<file path="src/rtl/loader_pkg.sv">
// Shared types for the UART sample loader: FSM states, error codes and the
// default frame start marker.
package loader_pkg;

    typedef enum logic [2:0] {
        HUNT,
        SLOT,
        LEN_HI,
        LEN_LO,
        DATA,
        CSUM
    } loader_state_t;

    typedef enum logic [1:0] {
        ERR_SLOT = 2'd0,
        ERR_LEN  = 2'd1,
        ERR_CSUM = 2'd2
    } err_code_t;

    localparam logic [7:0] SYNC_BYTE_DEFAULT = 8'hA5;

endpackage

</file>
<file path="src/rtl/uart_sample_loader_if.sv">
// UART receive handshake plus sample RAM write port of the sample loader.
// master = loader side, slave = pins / RAM side.
interface uart_sample_loader_if #(
    parameter int NUM_SLOTS = 4,
    parameter int ADDR_W    = 12
);
    localparam int SLOT_W = (NUM_SLOTS > 1) ? $clog2(NUM_SLOTS) : 1;

    logic [7:0]        rxdata;
    logic              rxready;
    logic              rxclk;
    logic              wr_en;
    logic [SLOT_W-1:0] wr_slot;
    logic [ADDR_W-1:0] wr_addr;
    logic [7:0]        wr_data;

    modport master (
        input  rxdata, rxready,
        output rxclk, wr_en, wr_slot, wr_addr, wr_data
    );

    modport slave (
        output rxdata, rxready,
        input  rxclk, wr_en, wr_slot, wr_addr, wr_data
    );

endinterface

</file>
<file path="src/rtl/uart_sample_loader_rx_byte_take.sv">
// Level-to-pulse byte handshake: one take per rxready high period, with a
// one-cycle rxclk acknowledge following each take.
module rx_byte_take (
    input  logic       clk,
    input  logic       reset,
    input  logic [7:0] rxdata,
    input  logic       rxready,
    output logic       rxclk,
    output logic       byte_valid,
    output logic [7:0] byte_data
);

    logic ack_pending;

    // The take is presented on the same cycle so the FSM's registered outputs
    // line up with rxclk; rxdata is stable while rxready is high.
    assign byte_valid = rxready && !ack_pending;
    assign byte_data  = rxdata;

    // NOTE: state is updated with non-blocking assignments so every always_ff
    // sees the pre-edge values of its neighbours, independent of block order.
    always_ff @(posedge clk or posedge reset) begin
        if (reset) begin
            ack_pending <= 1'b0;
            rxclk       <= 1'b0;
        end else begin
            rxclk <= byte_valid;
            if (byte_valid)
                ack_pending <= 1'b1;
            else if (!rxready)
                ack_pending <= 1'b0;
        end
    end

endmodule

</file>
<file path="src/rtl/uart_sample_loader.sv">
// Framed UART sample image loader writing into one of NUM_SLOTS sample RAMs.
// Define LOADER_CHECKSUM_EN to require and check the trailing checksum byte.
module uart_sample_loader
    import loader_pkg::*;
#(
    parameter int         NUM_SLOTS = 4,
    parameter int         ADDR_W    = 12,
    parameter logic [7:0] SYNC_BYTE = SYNC_BYTE_DEFAULT
) (
    input  logic                 clk,
    input  logic                 reset,
    uart_sample_loader_if.master bus,
    output logic                 busy,
    output logic                 done,
    output logic [ADDR_W:0]      done_len,
    output logic                 err,
    output logic [1:0]           err_code
);

    localparam int SLOT_W = (NUM_SLOTS > 1) ? $clog2(NUM_SLOTS) : 1;
    localparam logic [16:0] MAX_LEN = 17'(1) << ADDR_W;

    logic              byte_valid;
    logic [7:0]        byte_data;
    logic              rxclk_w;

    loader_state_t     state;
    logic [7:0]        len_hi;
    logic [ADDR_W:0]   len;
    logic [ADDR_W:0]   count;
    logic [ADDR_W:0]   count_inc;
    logic [15:0]       len16;
    logic              len_bad;
`ifdef LOADER_CHECKSUM_EN
    logic [7:0]        csum;
`endif

    logic              wr_en_q;
    logic [SLOT_W-1:0] wr_slot_q;
    logic [ADDR_W-1:0] wr_addr_q;
    logic [7:0]        wr_data_q;
    err_code_t         err_code_q;

    rx_byte_take u_take (
        .clk        (clk),
        .reset      (reset),
        .rxdata     (bus.rxdata),
        .rxready    (bus.rxready),
        .rxclk      (rxclk_w),
        .byte_valid (byte_valid),
        .byte_data  (byte_data)
    );

    assign count_inc = count + (ADDR_W+1)'(1);
    assign len16     = {len_hi, byte_data};
    assign len_bad   = (len16 == 16'd0) || ({1'b0, len16} > MAX_LEN);

    always_ff @(posedge clk or posedge reset) begin
        if (reset) begin
            state      <= HUNT;
            busy       <= 1'b0;
            len_hi     <= '0;
            len        <= '0;
            count      <= '0;
`ifdef LOADER_CHECKSUM_EN
            csum       <= '0;
`endif
            wr_en_q    <= 1'b0;
            wr_slot_q  <= '0;
            wr_addr_q  <= '0;
            wr_data_q  <= '0;
            done       <= 1'b0;
            done_len   <= '0;
            err        <= 1'b0;
            err_code_q <= ERR_SLOT;
        end else begin
            wr_en_q <= 1'b0;
            done    <= 1'b0;
            err     <= 1'b0;
            if (byte_valid) begin
                case (state)
                    HUNT: begin
                        if (byte_data == SYNC_BYTE) begin
                            state <= SLOT;
                            busy  <= 1'b1;
                        end
                    end
                    SLOT: begin
                        if (int'(byte_data) >= NUM_SLOTS) begin
                            err        <= 1'b1;
                            err_code_q <= ERR_SLOT;
                            state      <= HUNT;
                            busy       <= 1'b0;
                        end else begin
                            wr_slot_q <= byte_data[SLOT_W-1:0];
                            state     <= LEN_HI;
                        end
                    end
                    LEN_HI: begin
                        len_hi <= byte_data;
                        state  <= LEN_LO;
                    end
                    LEN_LO: begin
                        if (len_bad) begin
                            err        <= 1'b1;
                            err_code_q <= ERR_LEN;
                            state      <= HUNT;
                            busy       <= 1'b0;
                        end else begin
                            len   <= len16[ADDR_W:0];
                            count <= '0;
`ifdef LOADER_CHECKSUM_EN
                            csum  <= '0;
`endif
                            state <= DATA;
                        end
                    end
                    DATA: begin
                        wr_en_q   <= 1'b1;
                        wr_addr_q <= count[ADDR_W-1:0];
                        wr_data_q <= byte_data;
                        count     <= count_inc;
`ifdef LOADER_CHECKSUM_EN
                        csum      <= csum + byte_data;
                        if (count_inc == len)
                            state <= CSUM;
`else
                        if (count_inc == len) begin
                            done     <= 1'b1;
                            done_len <= len;
                            state    <= HUNT;
                            busy     <= 1'b0;
                        end
`endif
                    end
`ifdef LOADER_CHECKSUM_EN
                    CSUM: begin
                        // Bytes already written stay in the RAM on a mismatch.
                        if (byte_data == csum) begin
                            done     <= 1'b1;
                            done_len <= len;
                        end else begin
                            err        <= 1'b1;
                            err_code_q <= ERR_CSUM;
                        end
                        state <= HUNT;
                        busy  <= 1'b0;
                    end
`endif
                    default: begin
                        state <= HUNT;
                        busy  <= 1'b0;
                    end
                endcase
            end
        end
    end

    assign bus.rxclk   = rxclk_w;
    assign bus.wr_en   = wr_en_q;
    assign bus.wr_slot = wr_slot_q;
    assign bus.wr_addr = wr_addr_q;
    assign bus.wr_data = wr_data_q;
    assign err_code    = err_code_q;

endmodule

</file>
<file path="src/flat_wrapper.sv">
// flat-port wrapper written by rule: the top's interface ports become plain ports
module uart_sample_loader_flat import loader_pkg::*;
#(
    parameter int         NUM_SLOTS = 4,
    parameter int         ADDR_W    = 12,
    parameter logic [7:0] SYNC_BYTE = SYNC_BYTE_DEFAULT
)
  (clk, reset, busy, done, done_len, err, err_code, bus_rxdata, bus_rxready, bus_rxclk, bus_wr_en, bus_wr_slot, bus_wr_addr, bus_wr_data);
  uart_sample_loader_if #(.NUM_SLOTS(NUM_SLOTS), .ADDR_W(ADDR_W)) bus_i ();
  input  logic clk;
  input  logic reset;
  output logic busy;
  output logic done;
  output logic [ADDR_W:0] done_len;
  output logic err;
  output logic [1:0] err_code;
  input wire logic [$bits(bus_i.rxdata)-1:0] bus_rxdata;
  input wire logic [$bits(bus_i.rxready)-1:0] bus_rxready;
  output wire logic [$bits(bus_i.rxclk)-1:0] bus_rxclk;
  output wire logic [$bits(bus_i.wr_en)-1:0] bus_wr_en;
  output wire logic [$bits(bus_i.wr_slot)-1:0] bus_wr_slot;
  output wire logic [$bits(bus_i.wr_addr)-1:0] bus_wr_addr;
  output wire logic [$bits(bus_i.wr_data)-1:0] bus_wr_data;
  assign bus_i.rxdata = bus_rxdata;
  assign bus_i.rxready = bus_rxready;
  assign bus_rxclk = bus_i.rxclk;
  assign bus_wr_en = bus_i.wr_en;
  assign bus_wr_slot = bus_i.wr_slot;
  assign bus_wr_addr = bus_i.wr_addr;
  assign bus_wr_data = bus_i.wr_data;
  uart_sample_loader #(.NUM_SLOTS(NUM_SLOTS), .ADDR_W(ADDR_W), .SYNC_BYTE(SYNC_BYTE)) u_core (.clk(clk), .reset(reset), .bus(bus_i), .busy(busy), .done(done), .done_len(done_len), .err(err), .err_code(err_code));
endmodule
</file>
<file path="config.mk">
export PLATFORM = asap7
export DESIGN_NAME = uart_sample_loader_flat
export DESIGN_NICKNAME = d
export VERILOG_FILES = /design/src/rtl/loader_pkg.sv /design/src/rtl/uart_sample_loader_if.sv /design/src/rtl/uart_sample_loader_rx_byte_take.sv /design/src/rtl/uart_sample_loader.sv /design/src/flat_wrapper.sv
export SDC_FILE = /design/constraint.sdc
export NUM_CORES = 1
export LEC_CHECK = 0
export BUFFER_PORTS_ARGS = -buffer_cell BUFx3_ASAP7_75t_R
export CAP_MARGIN = 5
export CORE_MARGIN = 1
export CORE_UTILIZATION = 64
export CORNER = WC
export DETAILED_ROUTE_END_ITERATION = 6
export PLACE_DENSITY = 0.95
export REMOVE_ABC_BUFFERS = 1
export SYNTH_ARGS = -nofsm -noshare
export SYNTH_HDL_FRONTEND = slang
export SYNTH_HIERARCHICAL = 1
export SYNTH_MINIMUM_KEEP_SIZE = 0
export SYNTH_SLANG_ARGS = --single-unit
</file>
<file path="constraint.sdc">
# times in ps, capacitances in fF
create_clock -name clk -period 1790 [get_ports clk]
set_clock_uncertainty 5 [all_clocks]
set_input_delay 89.5 -clock clk [delete_from_list [all_inputs] [get_ports clk]]
set_output_delay 89.5 -clock clk [all_outputs]
set_load 5 [all_outputs]
</file>
==> results.rst, run 1 <==
.. list-table::
   :header-rows: 1

   * - Metric
     - Value
   * - Tot Pwr
     - 95.7 uW
   * - Timing startpoint of the critical path
     - u_core/count[0]
   * - Status
     - finished clean
   * - Highest signal layer in the routed design
     - M5
   * - Final hold violations
     - 0
   * - Number of clock buffers inserted by TritonCTS
     - 9
   * - Biggest area contributors in the synthesized netlist
     - DFFASRHQNx1_ASAP7_75t_R (47%), OA21x2_ASAP7_75t_R (10%), NAND2x1_ASAP7_75t_R (8.3%)
   * - Area share of the largest cell type after synthesis
     - 0.473
   * - CTS Root Cell
     - BUFx2_ASAP7_75t_R
   * - Setup-failing EPs final
     - 0
   * - Placeable core area
     - between 90 and 100 um^2
   * - Count of mapped cells out of synthesis
     - 449
   * - Ports
     - 53
   * - Amount of wire on M4 after detailed routing
     - 134 um
   * - Count of input and output buffers
     - 51
   * - Post-route antenna net violation count
     - 0
   * - Compound-gate portion of the synthesized area
     - 0.197
   * - Fraction of registers with async set/reset
     - 1.00
   * - CTS resizes
     - 0
   * - Number of nets in the layout
     - around 570
   * - Family with the most delay on the worst path
     - simple AND/OR/NAND/NOR gates
   * - Setup crit end kind
     - flip-flop
   * - Min-delay src
     - bus_rxdata[5]
   * - Adder and majority cell fraction of the synthesized area
     - 0
   * - Number of global-route vias before repair
     - 4013
   * - Mean instance size in the synthesized netlist
     - approximately 0.14 um^2
   * - Power per cell area
     - 1330 nW/um^2
   * - Worst hold path class
     - in2reg
   * - Maximum number of pins on one net before global-route repair
     - 46
   * - Worst supply voltage drop on vdd
     - roughly 0.00061 V
   * - Vias
     - 4330
   * - Overflow after GRT
     - 0
   * - Number of cell rows
     - 36
   * - FILL cells
     - 455
   * - Cell at the slowest stage of the critical path
     - DFFASRHQNx1_ASAP7_75t_R
   * - Most common cell on crit path
     - OR5x1_ASAP7_75t_R
   * - Total routed wire length on the M2 layer
     - 378 um
   * - H-tree depth
     - 3
   * - Crit path largest cell delay
     - about 150 ps
   * - Postcts setup bufs
     - 0
   * - Ant. Diodes
     - 0
   * - Most used standard cells in the synthesized netlist
     - DFFASRHQNx1_ASAP7_75t_R (79), INVx1_ASAP7_75t_R (70), OA21x2_ASAP7_75t_R (62)
   * - Die Ht
     - 12.0 um
   * - Routed wire length
     - 1160 um
   * - Path type of the worst setup path
     - reg2reg
   * - Number of design-rule violations left by the first detailed-router iteration
     - 156
   * - Max-slew violations
     - 0
   * - Transition at the pin with the smallest max-transition slack
     - 242 ps
   * - Total global-route track usage
     - 0.104
   * - Area leader, netlist
     - DFFASRHQNx1_ASAP7_75t_R
   * - Cell breakdown of the critical path
     - OR4x1, OR3x1, AO22x1, OR5x1, OR5x1, NAND2x1, OA21x2
   * - Setup repair after global routing missed its margin
     - false
   * - Post-DP HPWL
     - approximately 820 um
   * - Arrival time at the worst endpoint
     - 781 ps
   * - Peak Freq
     - 1.40 GHz
   * - CTS tree
     - done
   * - Flip-flop and latch count after synthesis
     - about 80
   * - Simple-gate share of the synthesized area
     - 0.187
   * - Worst-skew pair later-pin latency
     - 99 ps
   * - Most frequently used flop master after synthesis
     - DFFASRHQNx1_ASAP7_75t_R
   * - CP Max Fanout
     - 13
   * - Most instantiated library cell after synthesis
     - DFFASRHQNx1_ASAP7_75t_R
   * - Vias per cell
     - 6.86
   * - Synthesized cell area
     - 63.4 um^2
   * - Combinational family with the most area after synthesis
     - compound AO/OA/AOI/OAI gates
   * - Die footprint
     - 143 um^2
   * - YS warnings
     - 34
   * - Number of different library cells in the post-synthesis netlist
     - 37
   * - Worst slew slack as a fraction of its limit
     - 0.244
   * - Minimum period implied by the final worst setup slack
     - a little over 700 ps
   * - Register area share after synthesis
     - 0.473
   * - Total clock sinks
     - 79
   * - Worst EP required
     - between 1500 and 2000 ps
   * - Post-synthesis to final-layout area growth
     - 13.4%
   * - Reported max-cap violation count
     - 0
   * - Buffers from clock root to sink, at most
     - 2
   * - Router iterations before antenna repair
     - 4
   * - Buffering stage count on the worst path with inverters included
     - 0
   * - Weighted congestion reported at the end of routability-driven placement
     - 0.589
   * - M3 Routed Length
     - 596 um
   * - Routed length per instance
     - 1.83 um
   * - Post-CTS clock slew at the launch and capture registers of the worst setup and hold paths
     - a little under 60 ps
   * - Share of the clock period used by the worst path after layout
     - 0.398
   * - Global-route wire length before repair
     - 1900 um
   * - Critical Path Source Type
     - flip-flop
   * - DIE WIDTH
     - 12.0 um
   * - Launch point of the worst reg-to-reg path
     - u_core/count[0]
   * - Setup tns final
     - 0 ps
   * - DRC errors left
     - 0
   * - Leakage power of the design
     - approximately 0.74 uW
   * - Area share of xor/xnor cells in the synthesized design
     - 0.0410
   * - Initial standard-cell utilization of the core
     - 0.660
   * - Share of post-route cells with drive strength above 1
     - 0.302
-- layout by cell type (no fill, tap or decap), types with 2 or more instances in the layout --
master                    n
AND4x1_ASAP7_75t_R        6
DFFASRHQNx1_ASAP7_75t_R  79
INVx3_ASAP7_75t_R         2
OR2x2_ASAP7_75t_R         7
XNOR2x1_ASAP7_75t_R       2
OA21x2_ASAP7_75t_R       62
OR5x1_ASAP7_75t_R         4
AND2x2_ASAP7_75t_R        5
INVx1_ASAP7_75t_R        68
OA211x2_ASAP7_75t_R       2
AO32x1_ASAP7_75t_R        2
AO21x1_ASAP7_75t_R       18
BUFx2_ASAP7_75t_R        17
NOR3x1_ASAP7_75t_R        2
AOI21x1_ASAP7_75t_R       6
NOR2x1_ASAP7_75t_R        9
OR3x1_ASAP7_75t_R        13
TIEHIx1_ASAP7_75t_R      79
XNOR2x2_ASAP7_75t_R      10
AO22x1_ASAP7_75t_R        3
OR4x1_ASAP7_75t_R         8
XOR2x2_ASAP7_75t_R        4
NAND2x1_ASAP7_75t_R      60
OAI21x1_ASAP7_75t_R      14
BUFx3_ASAP7_75t_R        51
OAI22x1_ASAP7_75t_R       4
BUFx10_ASAP7_75t_R        2
AND3x1_ASAP7_75t_R        8
-- state kept, by name (all words and copies together) (netlist names) --
signal,flops
u_core/bus.wr_slot,2
u_core/err,1
u_core/u_take/rxclk,1
u_core/count,13
u_core/len,13
u_core/err_code,1
u_core/done_len,13
u_core/bus.wr_en,1
u_core/done,1
u_core/state,3
u_core/busy,1
u_core/u_take/ack_pending,1
u_core/bus.wr_addr,12
u_core/bus.wr_data,8
u_core/len_hi,8
-- per-stage QoR --
step | setup slack (ps) | util | instance area (um^2) | cells | hold slack [ps]
global route | 1066 | 0.748 | 71.9 | 631 | 2.20
detailed placement | 1101 | 0.731 | 70.2 | 612 | 79.1
global placement | 1123 | 0.731 | 70.2 | 612 | 77.6
CTS | 1086 | 0.747 | 71.8 | 630 | 2.36
floorplan | 1038 | - | 63.4 | 487 | 65.3
finish | 1077 | 0.748 | 71.9 | 631 | 13.1
-- report_power, final --
| group | switching [uW] | internal [uW] |
|---|---|---|
| Sequential | 5.74 | 39.3 |
| Combinational | 14.7 | 13.0 |
| Clock | 13.4 | 8.88 |
-- worst register-to-register path, stage delays in order (launching register included) --
cell and delay (ps):
DFFASRHQNx1_ASAP7_75t_R 151, OR4x1_ASAP7_75t_R 136, OR3x1_ASAP7_75t_R 78, AO22x1_ASAP7_75t_R 46
OR5x1_ASAP7_75t_R 74, OR5x1_ASAP7_75t_R 119, NAND2x1_ASAP7_75t_R 39, OA21x2_ASAP7_75t_R 39
-- cell type report --
class                   count  area, um^2  share of cell area
clock buffers              13        1.21              0.0168
flip-flops and latches     79        29.9               0.417
repair buffers             57        4.90              0.0682
multi-input cells         258        26.9               0.375
well taps                  72        2.10              0.0292
clock inverters             2       0.160             0.00223
tie cells                  80        3.50              0.0487
inverters                  70        3.11              0.0432
-- worst paths after layout --
check	slack, ps	to	depth (start not counted)
hold / removal	13	u_core/bus.wr_data[5]	2
setup / recovery	1077	u_core/done_len[11]	7
setup reg to reg	1077	u_core/done_len[11]	7
max in group asynchronous	1482	u_core/done_len[4]	5
hold reg to reg	78	u_core/err_code[0]	1
min in group asynchronous	31	u_core/u_take/rxclk	4
-- timing repair --
| action | in CTS | in global routing |
|---|---|---|
| hold endpoints to repair | 3 | 2 |
| endpoints found under the setup margin | 0 | 0 |
| hold buffers | 3 | 1 |
-- per-layer routing --
layer | up-vias | global-route usage
M1 | 1569 | -
M2 | 2366 | 0.227
M3 | 345 | 0.216
M4 | 50 | 0.0331
M5 | 0 | 0.0366
M6 | 0 | 0
M7 | - | 0
-- kinds of logic (layout without fill, tap and decap cells) --
group / count (synthesis) / count (layout)
buffers and inverters: 109 / 142
and+or+nand+nor: 126 / 126
AOI/OAI and AO/OA: 116 / 116
other: 3 / 80
DFF: 79 / 79
xor gates and xnor gates: 16 / 16
Note: power is estimated with default switching activity, not from simulation.
==> inputs of run 2 (changes only) <==
--- a/config.mk
+++ b/config.mk
@@ -8,10 +8,10 @@
 export BUFFER_PORTS_ARGS = -buffer_cell BUFx3_ASAP7_75t_R
 export CAP_MARGIN = 5
 export CORE_MARGIN = 1
-export CORE_UTILIZATION = 64
+export CORE_UTILIZATION = 54
 export CORNER = WC
 export DETAILED_ROUTE_END_ITERATION = 6
-export PLACE_DENSITY = 0.95
+export PLACE_DENSITY = 0.89
 export REMOVE_ABC_BUFFERS = 1
 export SYNTH_ARGS = -nofsm -noshare
 export SYNTH_HDL_FRONTEND = slang
==> constraint.sdc (replaced) <==
# times in ps, capacitances in fF
create_clock -name clk -period 600 [get_ports clk]
set_clock_uncertainty 5 [all_clocks]
set_input_delay 30 -clock clk [delete_from_list [all_inputs] [get_ports clk]]
set_output_delay 30 -clock clk [all_outputs]
set_load 5 [all_outputs]
==> run 2 against run 1 <==
Critical path depth is 2 higher. Die area is 15% higher. Clock power grew to 3.4 times the previous value.
==> results.rst, run 2 (synthesis gave the netlist of run 1 again) <==
.. list-table::
   :header-rows: 1

   * - Metric
     - Value
   * - Placeable core area
     - 114 um^2 (+18%)
   * - Critical Path Source Type
     - flip-flop
   * - Leading cell types in the layout, fill and taps excluded
     - DFFASRHQNx1_ASAP7_75t_R (79), TIEHIx1_ASAP7_75t_R (79), INVx1_ASAP7_75t_R (68), OA21x2_ASAP7_75t_R (62), BUFx3_ASAP7_75t_R (60)
   * - Post-Place Cell Area
     - 71.9 um^2 (+2.5%)
   * - CTS tree
     - done
   * - Buffers from clock root to sink, at most
     - 2 (unchanged)
   * - Max-slew violations
     - 0 (unchanged)
   * - H-tree depth
     - 3 (unchanged)
   * - Routed wire length
     - 1270 um (+9.5%)
   * - DRC errors left
     - 0 (unchanged)
   * - Cell breakdown of the critical path
     - BUFx2, OR5x1, OR3x1, OA21x2, OR5x1, OR5x2, BUFx6f, NAND2x1, OA21x2
   * - Hold Worst Slack
     - 19.5 ps (+6.41 ps)
   * - Transition at the pin with the smallest max-transition slack
     - 242 ps (+0.367 ps)
   * - Vias
     - 4543 (+4.9%)
   * - Registers with the most flip-flops
     - u_core/count x13, u_core/done_len x13, u_core/len x13
   * - Path type of the worst setup path
     - reg2reg
   * - Cell at the slowest stage of the critical path
     - DFFASRHQNx1_ASAP7_75t_R
   * - Weighted congestion reported at the end of routability-driven placement
     - 0.585 (-0.66%)
   * - Number of nets in the layout
     - 621 (+9.7%)
   * - Worst hold path class
     - in2reg
   * - Ports
     - 53 (unchanged)
   * - Setup-failing EPs final
     - 0 (unchanged)
   * - Routed length per instance
     - 1.83 um (-0.27%)
   * - Count of input and output buffers
     - 51 (unchanged)
   * - Final non-filler cell area
     - 76.8 um^2 (+6.9%)
   * - Global-route wire length before repair
     - 2000 um (+5.4%)
   * - Total clock sinks
     - 79 (unchanged)
   * - Footprint of the flip-flops and latches
     - 29.9 um^2 (unchanged)
   * - Number of clock buffers inserted by TritonCTS
     - 9 (unchanged)
   * - Ant. Diodes
     - 0 (unchanged)
   * - Peak Freq
     - 1.68 GHz (+20%)
   * - CP Max Fanout
     - 5 (-8)
   * - Overflow after GRT
     - 0 (unchanged)
   * - Number of cell rows
     - 39 (+8.3%)
   * - Router iterations before antenna repair
     - 4 (unchanged)
   * - Initial standard-cell utilization of the core
     - 0.557 (-0.103)
   * - Maximum number of pins on one net before global-route repair
     - 54 (+17%)
   * - Setup crit end kind
     - flip-flop
   * - Post-CTS clock slew at the launch and capture registers of the worst setup and hold paths
     - 41 ps (-16 ps)
   * - Number of global-route vias before repair
     - 4195 (+4.5%)
   * - Leakage power of the design
     - 0.834 uW (+13%)
   * - Worst slew slack as a fraction of its limit
     - 0.243 (-0.00115)
   * - Worst EP required
     - 662 ps (-1196 ps)
   * - Number of design-rule violations left by the first detailed-router iteration
     - 129 (-17%)
   * - Share of post-route cells with drive strength above 1
     - 0.371 (+0.0684)
   * - Area taken by multi-input logic gates
     - 27.0 um^2 (+0.32%)
   * - Arrival time at the worst endpoint
     - 658 ps (-123 ps)
   * - CTS Root Cell
     - BUFx4_ASAP7_75t_R
   * - Post-route antenna net violation count
     - 0 (unchanged)
   * - Power per cell area
     - 3960 nW/um^2 (+200%)
   * - Crit path largest cell delay
     - 100 ps (-51 ps)
   * - Reported max-cap violation count
     - 0 (unchanged)
   * - Worst-skew pair later-pin latency
     - 96 ps (-3 ps)
   * - Worst supply voltage drop on vdd
     - 0.00228 V (+280%)
   * - Final hold violations
     - 0 (unchanged)
   * - Die footprint
     - 165 um^2 (+15%)
   * - DIE WIDTH
     - 12.8 um (+7.4%)
   * - Vias per cell
     - 6.56 (-4.5%)
   * - Post-synthesis to final-layout area growth
     - 21.2%
   * - Status
     - finished clean
   * - Setup repair after global routing missed its margin
     - true
   * - Minimum period implied by the final worst setup slack
     - 597 ps (-116 ps)
   * - Post-DP HPWL
     - 879 um (+6.9%)
   * - Die Ht
     - 12.8 um (+7.4%)
   * - Share of the clock period used by the worst path after layout
     - 0.995 (+0.596)
   * - Total global-route track usage
     - 0.0947 (-0.00973)
   * - FILL cells
     - 541 (+19%)
   * - Setup tns final
     - 0 ps (unchanged)
[run 2: changes by cell type in the layout (fill, tap and decap cells not counted), sizes merged]
cell,delta
BUF,+51
INV,+5
[run 2: power breakdown]
| part | switching (uW) | internal (uW) | leakage, uW |
|---|---|---|---|
| combinational | 56.3 | 46.9 | 0.608 |
| clock | 48.2 | 27.1 | 0.0269 |
| sequential | 7.76 | 117 | 0.199 |
[run 2: through the flow]
stage	utilization	cells	setup WS, ps	total power, uW
final	0.675	693	3.21	304
after global routing	0.675	693	-3.76	314
after CTS	0.664	678	-0.664	299
after detailed placement	0.632	637	-6.35	225
after global placement	0.632	637	6.56	223
after floorplan	-	487	-152	199
[run 2: worst paths after layout]
check | from | to | slack [ps] | cells after the start
worst min-delay path | bus_rxdata[5] | u_core/len[5] | 19 | 4
worst max register to register | u_core/count[2] | u_core/done_len[1] | 3 | 9
worst min register to register | u_core/err_code[0] | u_core/err_code[0] | 80 | 1
min in group asynchronous | reset | u_core/len_hi[1] | 30 | 4
max in group asynchronous | reset | u_core/done | 388 | 5
worst max-delay path | u_core/count[2] | u_core/done_len[1] | 3 | 9
[run 2: cell type report]
type                    instances  area share
flip-flops and latches         79       0.390
multi-input cells             258       0.352
repair buffers                112       0.122
tie cells                      80      0.0456
inverters                      70      0.0404
well taps                      78      0.0296
clock buffers                   9      0.0120
clock inverters                 7     0.00911
[run 2: layer usage]
metal	vias up	global-route usage	wire length (um)
M2	2489	0.206	413
M7	-	0	0
M5	0	0.0263	33
M3	331	0.200	674
M1	1680	-	-
M4	43	0.0311	144
M6	0	0	0
[run 2: what timing repair did]
action | CTS | global route
pin swaps | 1 | 7
setup buffers | 2 | 13
resized for setup | 1 | 8
gates cloned | 0 | 1
hold endpoints to repair | 82 | 1
hold buffers | 23 | 1
setup endpoints to repair | 13 | 5
[run 2: worst max-delay path: cells and delay by family (launching register included)]
kind | cells | cell delay (ps)
compound gates | 2 | 65
buf+inv | 2 | 84
flops | 1 | 100
simple gates | 5 | 313
==> inputs of run 3 (changes only) <==
--- a/config.mk
+++ b/config.mk
@@ -11,7 +11,7 @@
 export CORE_UTILIZATION = 54
 export CORNER = WC
 export DETAILED_ROUTE_END_ITERATION = 6
-export PLACE_DENSITY = 0.89
+export PLACE_DENSITY = 0.83
 export REMOVE_ABC_BUFFERS = 1
 export SYNTH_ARGS = -nofsm -noshare
 export SYNTH_HDL_FRONTEND = slang
==> run 3 against run 2 <==
Clock power increased by 14%. Routed wire length decreased by 1.0%. Sequential cell count unchanged. Die area unchanged. Combinational power about the same. Register-to-register slack about the same.
==> results.rst, run 3 (synthesis gave the netlist of run 1 again) <==
.. list-table::
   :header-rows: 1

   * - Metric
     - Value
   * - Ant. Diodes
     - 0 (unchanged)
   * - Reg power frac
     - 0.398 (-0.013)
   * - M3 Routed Length
     - 661 um (-1.9%)
   * - DIE WIDTH
     - 12.8 um (unchanged)
   * - Weighted congestion reported at the end of routability-driven placement
     - 0.630 (+7.7%)
   * - Slack of the critical path
     - 1.77 ps (-1.44 ps)
   * - Switching power total
     - 106 uW (-5.2%)
   * - Number of cell rows
     - 39 (unchanged)
   * - Overflow after GRT
     - 0 (unchanged)
   * - Critical Path Source Type
     - flip-flop
   * - Internal Dissipation
     - 208 uW (+8.8%)
   * - Final non-filler cell area
     - 77.6 um^2 (+1.0%)
   * - Share of the clock period used by the worst path after layout
     - 0.997 (+0.00240)
   * - Routed length per instance
     - 1.79 um (-1.7%)
   * - H-tree depth
     - 3 (unchanged)
   * - Maximum number of pins on one net before global-route repair
     - 53 (-1.9%)
   * - Transition at the pin with the smallest max-transition slack
     - 231 ps (-11.4 ps)
   * - Number of design-rule violations left by the first detailed-router iteration
     - 77 (-40%)
   * - Amount of wire on M4 after detailed routing
     - 119 um (-17%)
   * - Cell at the slowest stage of the critical path
     - OR5x2_ASAP7_75t_R
   * - Routed wire length
     - 1250 um (-1.0%)
   * - Pre-CTS setup slack
     - -0.0899 ps (+6.26 ps)
   * - Net switching share of the total power
     - 0.337 (-0.0313)
   * - Fraction of power consumed by the clock network
     - 0.273 (+0.026)
   * - CP Max Fanout
     - 6 (+1)
   * - Setup repair after global routing missed its margin
     - true
   * - Area taken by multi-input logic gates
     - 27.1 um^2 (+0.38%)
   * - Worst supply voltage drop on vdd
     - 0.00231 V (+1.4%)
   * - Footprint of the flip-flops and latches
     - 29.9 um^2 (unchanged)
   * - FILL cells
     - 575 (+6.3%)
   * - Setup crit end kind
     - flip-flop
   * - CTS Root Cell
     - BUFx4_ASAP7_75t_R
   * - Part of the total power dissipated in combinational logic
     - 0.329 (-0.012)
   * - Power per cell area
     - 4070 nW/um^2 (+2.6%)
   * - Vias
     - 4512 (-0.68%)
   * - Setup-failing EPs final
     - 0 (unchanged)
   * - Status
     - finished clean
   * - Reported max-cap violation count
     - 0 (unchanged)
   * - Post-Place Cell Area
     - 72.6 um^2 (+0.93%)
   * - Total clock sinks
     - 79 (unchanged)
   * - CTS tree
     - done
   * - Leading cell types in the layout, fill and taps excluded
     - DFFASRHQNx1_ASAP7_75t_R (79), TIEHIx1_ASAP7_75t_R (79), INVx1_ASAP7_75t_R (68), BUFx3_ASAP7_75t_R (63), OA21x2_ASAP7_75t_R (62)
   * - Buffers from clock root to sink, at most
     - 2 (unchanged)
   * - Tot Pwr
     - 315 uW (+3.6%)
   * - Total routed wire length on the M2 layer
     - 434 um (+5.1%)
   * - Die footprint
     - 165 um^2 (unchanged)
   * - Number of global-route vias before repair
     - 4133 (-1.5%)
   * - Minimum period implied by the final worst setup slack
     - 598 ps (+1.44 ps)
   * - Post-CTS clock slew at the launch and capture registers of the worst setup and hold paths
     - 35 ps (-6 ps)
   * - Arrival time at the worst endpoint
     - 658 ps (about the same)
   * - Worst EP required
     - 660 ps (-2 ps)
   * - Initial standard-cell utilization of the core
     - 0.557 (unchanged)
   * - Worst-skew pair later-pin latency
     - 93 ps (-3 ps)
   * - Number of nets in the layout
     - 626 (+0.81%)
   * - Registers with the most flip-flops
     - u_core/count x13, u_core/done_len x13, u_core/len x13
   * - Die Ht
     - 12.8 um (unchanged)
   * - Placeable core area
     - 114 um^2 (unchanged)
   * - DRC errors left
     - 0 (unchanged)
   * - Ports
     - 53 (unchanged)
   * - Number of clock buffers inserted by TritonCTS
     - 9 (unchanged)
   * - Vias per cell
     - 6.46 (-1.4%)
   * - Max-slew violations
     - 0 (unchanged)
   * - Share of post-route cells with drive strength above 1
     - 0.373 (+0.00185)
   * - Post-route antenna net violation count
     - 0 (unchanged)
   * - Global-route wire length before repair
     - 1960 um (-2.0%)
   * - Path type of the worst setup path
     - reg2reg
   * - Buffering stage count on the worst path with inverters included
     - 1 (-1)
   * - Total global-route track usage
     - 0.0914 (-0.00325)
   * - Leakage power of the design
     - 0.854 uW (+2.4%)
   * - Router iterations before antenna repair
     - 4 (unchanged)
   * - Worst hold path class
     - in2async
   * - Post-DP HPWL
     - 864 um (-1.8%)
   * - Count of input and output buffers
     - 51 (unchanged)
   * - Family with the most delay on the worst path
     - simple AND/OR/NAND/NOR gates
   * - Final hold violations
     - 0 (unchanged)
   * - Peak Freq
     - 1.67 GHz (-0.24%)
   * - Post-synthesis to final-layout area growth
     - 22.4%
   * - Cell breakdown of the critical path
     - OR4x1, BUFx6f, OR3x1, AO22x1, OR5x1, OR5x2, NAND2x1, OA21x2
   * - Crit path largest cell delay
     - 109 ps (+9 ps)
   * - Worst slew slack as a fraction of its limit
     - 0.279 (+0.0355)
run 3: changes by cell type in the layout (fill, tap and decap cells not counted), moves of 2 or more:
cell,before,now
BUFx10_ASAP7_75t_R,0,3
BUFx3_ASAP7_75t_R,60,63
INVx6_ASAP7_75t_R,3,0
INVx4_ASAP7_75t_R,0,2
INVx5_ASAP7_75t_R,2,0
run 3: power by group through the flow:
| stage | logic [uW] | registers (uW) | clock network (uW) |
|---|---|---|---|
| finish | 104 | 125 | 86.1 |
| global route | 108 | 126 | 90.3 |
| CTS | 99.8 | 125 | 86.8 |
| detailed placement | 97.4 | 128 | 0 |
| global placement | 96.0 | 128 | 0 |
| floorplan | 63.6 | 136 | 0 |
run 3: path summary, 6_finish.rpt:
check | depth (start not counted) | startpoint | slack [ps] | to
worst max-delay path | 8 | u_core/count[2] | 2 | u_core/done_len[11]
worst min-delay path | 5 | reset | 8 | u_core/u_take/rxclk
worst max register to register | 8 | u_core/count[2] | 2 | u_core/done_len[11]
worst min register to register | 1 | u_core/bus.wr_addr[8] | 80 | u_core/bus.wr_addr[8]
max in group asynchronous | 4 | reset | 404 | u_core/state[2]
min in group clk | 4 | bus_rxready | 10 | u_core/u_take/ack_pending
run 3: layer usage:
metal / vias to the layer above / track usage / share of wire
M6: 0 / 0 / 0
M7: - / 0 / 0
M5: 0 / 0.0276 / 0.029
M1: 1693 / - / -
M4: 45 / 0.0211 / 0.095
M2: 2480 / 0.205 / 0.35
M3: 294 / 0.194 / 0.53
run 3: worst min-delay path, stage by stage:
cell and delay, ps:
BUFx2_ASAP7_75t_R 24, BUFx3_ASAP7_75t_R 28, BUFx2_ASAP7_75t_R 28, INVx1_ASAP7_75t_R 10, BUFx2_ASAP7_75t_R 26
run 3: final cells by class:
cell class | count | share of cell area
tie | 80 | 0.0451
timing repair buffer | 116 | 0.125
inverter | 70 | 0.0400
tap | 78 | 0.0293
sequential | 79 | 0.386
clock buffer | 13 | 0.0220
multi-input combinational | 259 | 0.350
clock inverter | 3 | 0.00320
run 3: repair_timing:
item                       CTS  global route
hold endpoints to repair    81             0
pin swaps                    1             6
resized for setup            1             8
setup endpoints to repair   13             5
setup buffers                2            10
gates cloned                 0             2
hold buffers                22             0
run 3: through the flow:
step           TNS, ps   util  std cells  hold WS, ps
2_1_floorplan    -2643      -        487         5.84
3_3_place_gp         0  0.638        646         32.3
3_5_place_dp   -0.0899  0.638        646         32.6
4_1_cts              0  0.672        686         3.81
5_1_grt          -19.5  0.682        698         4.56
6_report             0  0.682        698         8.15
